`config.mk`:
```
export PLATFORM = ihp-sg13g2
export DESIGN_NAME = secuenciador_corrimiento
export DESIGN_NICKNAME = d
export VERILOG_FILES = /design/src/rtl/secuenciador_corrimiento.sv
export SDC_FILE = /design/constraint.sdc
export NUM_CORES = 1
export LEC_CHECK = 0
export ABC_AREA = 1
export ABC_CLOCK_PERIOD_IN_PS = 900
export BUFFER_PORTS_ARGS = -buffer_cell sg13g2_buf_1
export CORE_AREA = 18 18 81 84
export CTS_BUF_LIST = sg13g2_buf_4 sg13g2_buf_8
export CTS_CLUSTER_SIZE = 4
export DETAILED_ROUTE_END_ITERATION = 8
export DIE_AREA = 0 0 99 102
export PLACE_DENSITY = 0.66
export SYNTH_ARGS = -nofsm -noshare
export SYNTH_HDL_FRONTEND = slang
export SYNTH_SLANG_ARGS = --single-unit
export TNS_END_PERCENT = 5
```
`constraint.sdc`:
```
create_clock -name clk -period 0.9 [get_ports clk]
set_input_delay 0 -clock clk [delete_from_list [all_inputs] [get_ports clk]]
set_output_delay 0 -clock clk [all_outputs]
set_load 0.01 [all_outputs]
```
`src/rtl/secuenciador_corrimiento.sv`:
```
// rtl/secuenciador_corrimiento.sv - multi-pass shift sequencer driving an external combinational shift unit
//
// A shift of in_cnt positions is split into passes of at most MAXD positions.
// Each pass feeds acc/op/step to the external shift unit and registers its result.
//
// Ports
//   clk, rst_n            clock (rising edge), asynchronous active-low reset
//   in_valid/in_ready     request handshake; in_ready is high only when idle
//   in_f, in_h, in_cnt    operand, op code (shift unit encoding), total shift count
//   out_valid/out_ready   result handshake
//   out_s                 final result, held stable while out_valid is high
//   busy                  high while a job is running or waiting for handoff
//   sh_f, sh_h, sh_d      operand, op and per-pass amount presented to the shift unit
//   sh_s                  shift unit result
//
// Configuration macro
//   ROT_MOD_EN  when defined, rotate counts are reduced modulo N at accept
//               (N must be a power of two); results are unchanged, only latency.

module secuenciador_corrimiento #(
    parameter  int N  = 4,
    parameter  int CW = 4,
    localparam int DW = (N - 1) / 2 + 1
) (
    input  logic          clk,
    input  logic          rst_n,
    input  logic          in_valid,
    output logic          in_ready,
    input  logic [N-1:0]  in_f,
    input  logic [2:0]    in_h,
    input  logic [CW-1:0] in_cnt,
    output logic          out_valid,
    input  logic          out_ready,
    output logic [N-1:0]  out_s,
    output logic          busy,
    output logic [N-1:0]  sh_f,
    output logic [2:0]    sh_h,
    output logic [DW-1:0] sh_d,
    input  logic [N-1:0]  sh_s
);

    localparam int            MAXD    = (2 ** DW) - 1;
    localparam logic [CW-1:0] MAXD_CW = CW'(MAXD);

    localparam logic [1:0] S_IDLE = 2'd0;
    localparam logic [1:0] S_RUN  = 2'd1;
    localparam logic [1:0] S_DONE = 2'd2;

    localparam logic [2:0] OP_XFER = 3'b000;
    localparam logic [2:0] OP_ZERO = 3'b011;
`ifdef ROT_MOD_EN
    localparam logic [2:0] OP_ROL  = 3'b100;
    localparam logic [2:0] OP_ROR  = 3'b101;
`endif

    logic [1:0]    state;
    logic [N-1:0]  acc;
    logic [2:0]    op;
    logic [CW-1:0] rem;
    logic [CW-1:0] cnt_lat;
    logic [DW-1:0] step;
    logic [CW-1:0] rem_next;

    // Count latched at accept. Transfer and zero need no shifting, so they
    // start with nothing remaining and make a single pass with amount 0.
    always_comb begin
        cnt_lat = in_cnt;
        if (in_h == OP_XFER || in_h == OP_ZERO) begin
            cnt_lat = '0;
        end
`ifdef ROT_MOD_EN
        else if (in_h == OP_ROL || in_h == OP_ROR) begin
            cnt_lat = in_cnt & CW'(N - 1);
        end
`endif
    end

    // Largest legal step this pass; never exceeds rem, so rem cannot underflow.
    always_comb begin
        step     = (rem > MAXD_CW) ? DW'(MAXD) : rem[DW-1:0];
        rem_next = rem - CW'(step);
    end

    assign in_ready  = (state == S_IDLE);
    assign busy      = (state == S_RUN) || (state == S_DONE);
    assign out_valid = (state == S_DONE);
    assign sh_f      = acc;
    assign sh_h      = op;
    assign sh_d      = (state == S_RUN) ? step : '0;

    always_ff @(posedge clk or negedge rst_n) begin
        if (!rst_n) begin
            state <= S_IDLE;
            acc   <= '0;
            op    <= '0;
            rem   <= '0;
            out_s <= '0;
        end else begin
            case (state)
                S_IDLE: begin
                    if (in_valid) begin
                        acc   <= in_f;
                        op    <= in_h;
                        rem   <= cnt_lat;
                        state <= S_RUN;
                    end
                end
                S_RUN: begin
                    acc <= sh_s;
                    rem <= rem_next;
                    if (rem_next == '0) begin
                        out_s <= sh_s;
                        state <= S_DONE;
                    end
                end
                S_DONE: begin
                    if (out_ready) begin
                        state <= S_IDLE;
                    end
                end
                default: state <= S_IDLE;
            endcase
        end
    end

endmodule

```
Yosys cells after proc, flatten, opt, wreduce, memory -nomap -nowiden. Cells that the tools add are included.

Memories: 0. Output and inout port bits: 16. Word-level logic and storage cells: 34. Register bits: 17. ROM bits: 0. Bits in latches: 0. RAM bits: 0. Input port bits: 19.

Shifts and indexed selects: 0. Bitwise gates (word level): 0. Muxes and demuxes: 11. $mul: 0. Div/mod/pow operators: 0. $lt $le $gt $ge: 1. Add/sub/neg operators: 1. Eq/ne operators: 6. Reduce and logical (&&, ||, !) cells: 10.

Operators with widths (number): 4-bit case mux with 2 select lines (2); 4-bit 2-to-1 mux (3); 2-bit 2-to-1 mux (5); 2-bit case mux with 3 select lines (1); 2-bit AND reduction (3); 4-bit by 2-bit > comparator with 1-bit output, second input constant (1); 4-bit logical NOT (1); 2-bit by 1-bit inequality test with 1-bit output, second input constant (2); 4-bit by 2-bit subtractor with 4-bit output (1); 3-bit by 2-bit equality test with 1-bit output, second input constant (1); 3-bit logical NOT (1); 3-bit AND reduction (1); 2-bit by 1-bit equality test with 1-bit output, second input constant (1); 2-bit equality test, second input constant (1); 2-bit logical NOT (1); 1-bit logical OR (2); 2-bit inequality test, second input constant (1); 2-bit nonzero test (1).

Depth between registers and ports, before layout. Gate-level depths: netlist of the first run.

Word-level depth: 6. Gate-level depth with buffers: 7. Mapped depth without buffers: 7.

Worst setup path before layout of the first run. OpenSTA, ideal clock, no wires.

Kind: flip-flop to flip-flop. Start: register state[0]. End: register rem[2]. Path slack: 142 ps. Stages on the path, launching flop included: 6. Path buffers: 0. Data arrival time: 639 ps. Cells stage by stage: dfrbpq_1 -> nor2_1 -> nand2_2 -> nand3_1 -> nand2_1 -> nand2_1.

Word-level cells in the longest chain between the ends: 3. Elaborated cells between the ends (all ways): 6. Those cells by class: eq/ne (2); mux (1); reduce/logical (3).

Ends and longest elaborated chain: start: declaration (line 56) `logic [1:0] state;`; start signal: assignment (line 93) `state <= S_IDLE;`; start signal: assignment (line 105) `state <= S_RUN;`; start signal: assignment (line 113) `state <= S_DONE;`; 2-bit logical NOT (*); net in_ready (line 28) `output logic in_ready,`; 2-bit inequality test (no line) or 2-bit nonzero test (tied branches); 2-bit AND reduction (no line); end signal: assignment (line 104) `rem <= cnt_lat;`; end signal: assignment (line 110) `rem <= rem_next;`; end: declaration (line 59) `logic [CW-1:0] rem;`.

Mark *: on every way through the listed nets, which the timed path passes. The rest lies on a longest branch. A chain may end at the register's enable or synchronous reset.

Worst setup path after layout of the first run.
Start: register state[1]. End: output sh_d[0].

Word-level cells in the longest chain between the ends: 2.

Ends and longest elaborated chain: 2-bit by 1-bit equality test with 1-bit output (line 89) `assign sh_d = (state == S_RUN) ? step : '0;`; 2-bit 2-to-1 mux (line 89); end: declaration (line 38) `output logic [DW-1:0] sh_d,`.

Every way passes these cells.

==> results of run 1 <==
## power breakdown
part / switching [uW] / total [uW] / internal (uW)
sequential: 141 / 1650 / 1510
clock: 179 / 393 / 214
combinational: 602 / 996 / 394
total: 923 / 3040 / 2120
## cell usage in the layout (no fill, tap or decap)
cell type,instances
a21oi_1,7
a22oi_1,1
buf_1,40
buf_2,3
buf_4,6
dfrbpq_1,16
dfrbpq_2,1
dlygate4sd3_1,2
inv_1,16
inv_4,1
nand2_1,28
nand2_2,3
nand3_1,6
nand4_1,1
nor2_1,8
nor2_2,2
nor2b_1,2
o21ai_1,14
## cell usage after synthesis
master	number
buf_8	1
nor2b_1	2
nand2_1	28
nor2_1	9
a22oi_1	1
o21ai_1	14
dfrbpq_1	17
a21oi_1	7
nand3_1	6
nand4_1	1
inv_1	13
nand2_2	3
inv_4	1
nor2_2	1
## repair_timing
| item | 4_1_cts | 5_1_grt |
|---|---|---|
| endpoints found under the setup margin | 0 | 6 |
| setup buffers | 0 | 2 |
| hold buffers | 2 | 0 |
| gates resized for setup | 0 | 3 |
| hold endpoints to repair | 2 | 0 |
## cells by family after synthesis
logic type / Yosys count
DFF: 17
buffers and inverters: 15
AOI/OAI and AO/OA: 22
and+or+nand+nor: 50
## final timing paths
| kind | startpoint | endpoint | slack [ns] | cells after the start |
|---|---|---|---|---|
| worst min register to register | out_s[1]$_DFFE_PN0P_ | out_s[1]$_DFFE_PN0P_ | 0.29 | 2 |
| min in group asynchronous | rst_n | sh_f[0]$_DFFE_PN0P_ | 0.06 | 1 |
| worst max-delay path | state[1]$_DFFE_PN0P_ | sh_d[0] | 0.07 | 5 |
| max in group asynchronous | rst_n | rem[2]$_DFFE_PN0P_ | 0.57 | 2 |
| worst min-delay path | sh_s[1] | out_s[1]$_DFFE_PN0P_ | 0.004 | 3 |
| worst max register to register | state[0]$_DFFE_PN0P_ | sh_f[2]$_DFFE_PN0P_ | 0.09 | 6 |
## cell type report
cell class | count | area [um^2]
Timing Repair Buffer | 46 | 365
Multi-Input combinational cell | 72 | 601
Clock inverter | 3 | 16.3
Sequential cell | 17 | 835
Inverter | 14 | 81.6
Clock buffer | 5 | 72.6
Fill cell | 261 | 2040
## sequential cells by signal, indices dropped and copies added, names as in the netlist
register  cells
out_s         4
rem           4
sh_f          4
state         2
sh_h          3
## metrics by stage
stage	cell area, um^2	cells	worst slack, ns	power, uW
5_1_grt	1970	157	0.00643	3280
2_1_floorplan	1530	104	0.142	2250
3_5_place_dp	1820	145	0.0403	2630
3_3_place_gp	1820	145	0.0704	2600
6_report	1970	157	0.0667	3040
4_1_cts	1940	155	0.0342	3030
## metal layers
layer / vias up / global-route usage / part of all wire
Metal5: - / 0 / 0
Metal4: 0 / 0 / 0.0044
Metal3: 4 / 0.0713 / 0.40
Metal2: 329 / 0.126 / 0.60
Metal1: 448 / - / -
## critical path, stage by stage (launching register included)
cell	delay, ns
dfrbpq_1	0.20
inv_1	0.08
nand2_2	0.06
buf_1	0.12
a21oi_1	0.08
buf_1	0.11
==> flow_metrics.tcl, run 1 <==
set metrics [dict create \
    run_status "finished, final reports clean" \
    peakVddDrop_uv 14600 \
    first_pass_iters 4 \
    port_buffers 34 \
    min_period_ns 0.833 \
    synth_mux_area_frac 0 \
    viasPerCell 4.97 \
    dieArea_mm2 0.0101 \
    die_h_um 102 \
    finalSetupViolCount 0 \
    tns_ns 0 \
    finalCoreUtilization 0.491 \
    grt_start_max_net_pins 9 \
    maxCapViolations 0 \
    grt-ovfl-total 0 \
    coreArea_mm2 0.00401 \
    post-route-period-util 0.926 \
    start_util 0.383 \
    syn_to_final_growth_pct 28.4 \
    place_congestion 0.501 \
    yosysWarnings 1 \
    num_rows 17 \
    cts.clk_slew.worst_paths_ns 0.04 \
    hold_ws_ns 0.00362 \
    n_tap_cell 0 \
    antenna_found_initial 0 \
    cts_sinks 17 \
    synth.top_cell.area_share 0.543 \
    fmax_mhz 1200 \
    drv_fanout 0 \
    vias 781 \
    yosysTopAreaCell "dfrbpq_1" \
    die_x_um 99 \
    grt_pass1_wl_mm 5.08 \
    fin_nets 175 \
    rsz0062_at_grt "no" \
    routed_wl_mm 3.20 \
    end_kind "primary output" \
    dp_hpwl_mm 2.63 \
    synth-compound-area-share 0.131 \
    metal2_length_mm 1.91 \
    cts_tree "built" \
    htree_levels 2 \
    ys_ff_latch 17 \
    hold_viol_final 0 \
    ios 35 \
    path_class "register to primary output" \
    slew_headroom 0.918 \
    cts_buffers 5 \
    clockBufferDepth 2 \
    avgSynthCellArea_um2 14.8 \
    tightest_slew_ns 0.207 \
    wl_per_cell_um 20.4 \
    synth_area_mm2 0.00153 \
    drtIter0Drc 43 \
    clock_skew_ns 0.00187 \
    grt_usage 0.0480 \
    grt_pass1_vias 820 \
    yosysSeqAreaShare 0.543 \
    layout-drive-gt1-share 0.102 \
    maxSlewViolCount 0 \
    synthDistinctLibCells 14 \
    synth_comb_area_leader "simple AND/OR/NAND/NOR gates" \
    synthXorXnorAreaFrac 0 \
    cp_max_fo 5 \
    cp_data_arrival_time_ns 0.83 \
    cp.required_ns 0.90 \
    ant_nets 0 \
    p_per_area_mw_per_mm2 1540 \
    clock_latency_ns 0.18 \
    holdCritPathClass "input pin to register" \
    yosys-top-cells-area "dfrbpq_1 54%, nand2_1 13%, o21ai_1 8.3%" \
    route.metal4.wl_um 14 \
    synth_fp_nets 123 \
    dr_wl_metal3_mm 1.28 \
    cts_root_buffer "buf_4" \
    synthCells 104 \
    synth-simple-area-share 0.258 \
    diodes 0 \
    p_leak_uw 0.133 \
    start_kind "register" \
    drc 0 \
]
Power figures use the tool's default switching activity.
==> run 2, diff against run 1 <==
Settings changed: BUFFER_PORTS_ARGS -buffer_cell sg13g2_buf_1 to -buffer_cell sg13g2_buf_2.
==> run 2 against run 1 <==
Effect of this change: non-clock buffer count grew 6; global-route usage is essentially flat; count of clock-buffer cells in the layout is the same; sequential power is essentially flat; combinational power grew 11%; clock skew grew 0.00069 ns; critical path type is now register to register.
==> flow_metrics.tcl, run 2 (synthesis gave the netlist of run 1 again) <==
set metrics [dict create \
    ios 35 \
    metal2_length_mm 1.86 \
    grt_pass1_wl_mm 5.01 \
    swShare 0.295 \
    final_common_cell "buf_2" \
    die_x_um 99 \
    route.metal4.wl_um 36 \
    syn_to_final_growth_pct 37.0 \
    cts_sinks 17 \
    run_status "finished, final reports clean" \
    pre_cts_ws_ns 0.0333 \
    clock_latency_ns 0.18 \
    port_buffers 34 \
    hold_viol_final 0 \
    min_period_ns 0.828 \
    cp.required_ns 0.97 \
    p_seq_frac 0.524 \
    first_pass_iters 4 \
    pwr-share-clk 0.124 \
    grt_pass1_vias 828 \
    cts_buffers 5 \
    rsz0062_at_grt "no" \
    finalCoreUtilization 0.524 \
    post-route-period-util 0.920 \
    maxSlewViolCount 0 \
    viasPerCell 5.02 \
    tns_ns 0 \
    peakVddDrop_uv 9430 \
    vias 818 \
    cts.clk_slew.worst_paths_ns 0.04 \
    clockBufferDepth 2 \
    fmax_mhz 1210 \
    place_congestion 0.504 \
    start_util 0.383 \
    diodes 0 \
    dp_hpwl_mm 2.62 \
    wl_per_cell_um 19.7 \
    most-common-layout-cells "37 x buf_2, 28 x nand2_1, 16 x inv_1, 16 x dfrbpq_1, 14 x o21ai_1" \
    dieArea_mm2 0.0101 \
    antenna_found_initial 0 \
    coreArea_mm2 0.00401 \
    cts_tree "built" \
    ant_nets 0 \
    p_sw_uw 930 \
    cp_max_fo 5 \
    min_path_cells 3 \
    num_rows 17 \
    dr_wl_metal3_mm 1.32 \
    place_area_mm2 0.00188 \
    grt-ovfl-total 0 \
    drc 0 \
    drv_fanout 0 \
    intPower_uw 2220 \
    tightest_slew_ns 0.242 \
    finalSetupViolCount 0 \
    timing.final.ws_setup_ns 0.0720 \
    path_class "register to register" \
    fillCellCount 259 \
    layout-drive-gt1-share 0.307 \
    maxCapViolations 0 \
    final_cell_area_mm2 0.00210 \
    p_comb_frac 0.353 \
    r2r_cells 7 \
    holdCritPathClass "input pin to register" \
    die_h_um 102 \
    slew_headroom 0.904 \
    fin_nets 181 \
    p_per_area_mw_per_mm2 1500 \
    routed_wl_mm 3.21 \
    clock_skew_ns 0.00256 \
    end_kind "register" \
    grt_usage 0.0479 \
    htree_levels 2 \
    drtIter0Drc 58 \
    cts_root_buffer "buf_4" \
    cp_data_arrival_time_ns 0.90 \
    n_tap_cell 0 \
    start_kind "register" \
    p_leak_uw 0.127 \
    grt_start_max_net_pins 9 \
]
run 2: cell types whose count changed in the layout (fill, tap and decap cells not counted):
cell,previous run,this run
buf_2,3,37
buf_1,40,9
dlygate4sd3_1,2,5
run 2: power by group through the flow:
stage                     Clock [uW]  Sequential (uW)  Combinational, uW
after global placement             0             1650               1030
after detailed placement           0             1650               1050
final                            390             1650               1110
after CTS                        403             1650               1070
after global routing             440             1680               1260
after floorplan                    0             1680                568
run 2: area by class of cell:
| type | instances | area [um^2] | share of cell area |
|---|---|---|---|
| Sequential cell | 17 | 835 | 0.397 |
| Multi-Input combinational cell | 72 | 601 | 0.286 |
| Timing Repair Buffer | 52 | 497 | 0.236 |
| Inverter | 14 | 81.6 | 0.0388 |
| Clock buffer | 5 | 72.6 | 0.0345 |
| Clock inverter | 3 | 16.3 | 0.00777 |
run 2: timing repair:
| action | CTS | global route |
|---|---|---|
| resized for setup | 0 | 3 |
| endpoints found under the setup margin | 0 | 6 |
| setup buffers | 0 | 5 |
| hold buffers | 5 | 0 |
| endpoints found under the hold margin | 4 | 0 |
run 2: path summary, 6_finish.rpt:
check | from | end | slack, ns
setup reg to reg | state[0]$_DFFE_PN0P_ | rem[2]$_DFFE_PN0P_ | 0.07
min in group asynchronous | rst_n | sh_f[0]$_DFFE_PN0P_ | 0.35
hold reg to reg | out_s[1]$_DFFE_PN0P_ | out_s[1]$_DFFE_PN0P_ | 0.29
hold / removal | sh_s[0] | out_s[0]$_DFFE_PN0P_ | 0.007
max in group asynchronous | rst_n | sh_h[0]$_DFFE_PN0P_ | 0.24
setup / recovery | state[0]$_DFFE_PN0P_ | rem[2]$_DFFE_PN0P_ | 0.07
run 2: metal layers:
metal   part of all wire  track usage
Metal2              0.58        0.121
Metal3              0.41       0.0751
Metal4             0.011            0
Metal5                 0            0
run 2: stage by stage:
stage | total power [uW] | hold slack [ns] | std cells
floorplan | 2250 | 0.0815 | 104
detailed placement | 2710 | 0.151 | 145
CTS | 3120 | 0.00169 | 158
global placement | 2680 | 0.144 | 145
global route | 3380 | 0.00347 | 163
finish | 3150 | 0.00694 | 163
run 2: critical path: stages, from the launching register on:
cell,delay (ns)
dfrbpq_2,0.21
inv_1,0.05
nor2_2,0.11
buf_1,0.10
nand3_1,0.09
nand3_1,0.06
nand2_1,0.06
nand2_1,0.03
==> run 3, diff against run 2 <==
Settings changed: CELL_PAD_IN_SITES_DETAIL_PLACEMENT from default to 0, CELL_PAD_IN_SITES_GLOBAL_PLACEMENT from default to 1, CORE_AREA 18 18 81 84 to default, CORE_MARGIN from default to 18, CORE_UTILIZATION from default to 38, DIE_AREA 0 0 99 102 to default, PLACE_DENSITY 0.66 to default, PLACE_DENSITY_LB_ADDON from default to 0.1.
==> run 3 against run 2 <==
Effect of this change: global-route usage grew 0.62 points; critical path depth decreased by 1; design area down 3.5%; via count is 0.49% lower; non-clock buffer count fell by 5; setup slack worse by 0.0065 ns; highest routed layer unchanged; clock skew increased by 0.00076 ns; final cell count fell by 3.1%; sequential power about the same.
==> flow_metrics.tcl, run 3 (synthesis gave the netlist of run 1 again) <==
set metrics [dict create \
    routed_wl_mm 3.44 \
    hold_viol_final 0 \
    die_h_um 99.6 \
    pre_cts_ws_ns 0.0381 \
    coreArea_mm2 0.00380 \
    r2r_cells 6 \
    p_leak_uw 0.116 \
    start_util 0.404 \
    drv_fanout 0 \
    clock_skew_ns 0.00332 \
    ant_nets 0 \
    most-common-layout-cells "36 x buf_2, 28 x nand2_1, 16 x inv_1, 16 x dfrbpq_1, 14 x o21ai_1" \
    min_period_ns 0.834 \
    antenna_found_initial 0 \
    fin_nets 176 \
    cts.clk_slew.worst_paths_ns 0.04 \
    fmax_mhz 1200 \
    cp.required_ns 0.96 \
    finalSetupViolCount 0 \
    num_rows 16 \
    grt_usage 0.0540 \
    p_total_uw 3160 \
    holdCritPathClass "input pin to register" \
    diodes 0 \
    drc 0 \
    viasPerCell 5.15 \
    die_x_um 99.6 \
    maxSlewViolCount 0 \
    first_pass_iters 4 \
    cts_sinks 17 \
    n_tap_cell 0 \
    timing.final.ws_setup_ns 0.0655 \
    cp_data_arrival_time_ns 0.90 \
    layout-drive-gt1-share 0.310 \
    path_class "register to register" \
    dp_hpwl_mm 2.75 \
    final_common_cell "buf_2" \
    dieArea_mm2 0.00991 \
    grt_start_max_net_pins 9 \
    fillCellCount 241 \
    worst_path_largest_cell_delay_ns 0.21 \
    cts_buffers 5 \
    grt-ovfl-total 0 \
    p_per_area_mw_per_mm2 1560 \
    rsz0062_at_grt "no" \
    end_kind "register" \
    clock_latency_ns 0.19 \
    htree_levels 2 \
    tightest_slew_ns 0.234 \
    min_path_cells 3 \
    ios 35 \
    clockBufferDepth 2 \
    tns_ns 0 \
    grt_pass1_vias 872 \
    cts_tree "built" \
    drtIter0Drc 67 \
    run_status "finished, final reports clean" \
    port_buffers 34 \
    maxCapViolations 0 \
    peakVddDrop_uv 14300 \
    cts_root_buffer "buf_4" \
    place_congestion 0.479 \
    start_kind "register" \
    post-route-period-util 0.927 \
    cpMaxStageDelayCell "dfrbpq_2" \
    slew_headroom 0.907 \
    wl_per_cell_um 21.8 \
    grt_pass1_wl_mm 5.38 \
    vias 814 \
    syn_to_final_growth_pct 32.2 \
    crit_chain "inv_1 -> nor2_2 -> buf_4 -> nand2_1 -> o21ai_1 -> a21oi_1" \
    cp_max_fo 8 \
]
==> run 3: through the flow <==
step / hold WS (ns) / util / instance area, um^2 / cells
after detailed placement: 0.155 / 0.497 / 1890 / 146
after CTS: 0.00130 / 0.524 / 1990 / 155
after global placement: 0.148 / 0.497 / 1890 / 146
after floorplan: 0.0815 / - / 1530 / 104
after global routing: 0.00453 / 0.533 / 2030 / 158
final: 0.00360 / 0.533 / 2030 / 158
==> run 3: per-layer routing <==
| layer | part of all wire | vias to the layer above | track usage | routed length, um |
|---|---|---|---|---|
| Metal4 | 0.023 | 0 | 0 | 79 |
| Metal2 | 0.57 | 346 | 0.144 | 1950 |
| Metal1 | - | 455 | - | - |
| Metal3 | 0.41 | 13 | 0.0805 | 1410 |
| Metal5 | 0 | - | 0 | 0 |
==> run 3: final cells by class <==
| class | instances | area (um^2) | share of cell area |
|---|---|---|---|
| sequential | 17 | 835 | 0.411 |
| multi-input combinational | 72 | 601 | 0.296 |
| timing repair buffer | 47 | 423 | 0.208 |
| inverter | 14 | 81.6 | 0.0403 |
| clock buffer | 5 | 72.6 | 0.0358 |
| clock inverter | 3 | 16.3 | 0.00805 |
==> run 3: report_power, final <==
group	total [uW]	internal, uW	switching [uW]
Clock	409	214	195
Sequential	1650	1510	139
Combinational	1100	476	627
==> run 3: worst paths after layout <==
| kind | slack [ns] | endpoint | start |
|---|---|---|---|
| max | 0.07 | sh_f[0]$_DFFE_PN0P_ | state[0]$_DFFE_PN0P_ |
| min | 0.004 | rem[3]$_DFFE_PN0P_ | in_cnt[3] |
| max reg2reg | 0.07 | sh_f[0]$_DFFE_PN0P_ | state[0]$_DFFE_PN0P_ |
| min reg2reg | 0.29 | out_s[3]$_DFFE_PN0P_ | out_s[3]$_DFFE_PN0P_ |
| max in group asynchronous | 0.58 | sh_h[1]$_DFFE_PN0P_ | rst_n |
| min in group asynchronous | 0.01 | sh_f[1]$_DFFE_PN0P_ | rst_n |
==> run 3: worst max-delay path, delay by kind of cell (launching register included) <==
kind,cells,cell delay [ns]
DFF,1,0.21
buffers and inverters,2,0.20
and+or+nand+nor,2,0.17
AOI/OAI and AO/OA,2,0.14
==> run 3: timing repair <==
action                                 CTS  global route
setup buffers                            0             3
hold buffers                             1             0
endpoints found under the hold margin    1             0
setup endpoints to repair                0             8
gates resized for setup                  0             4
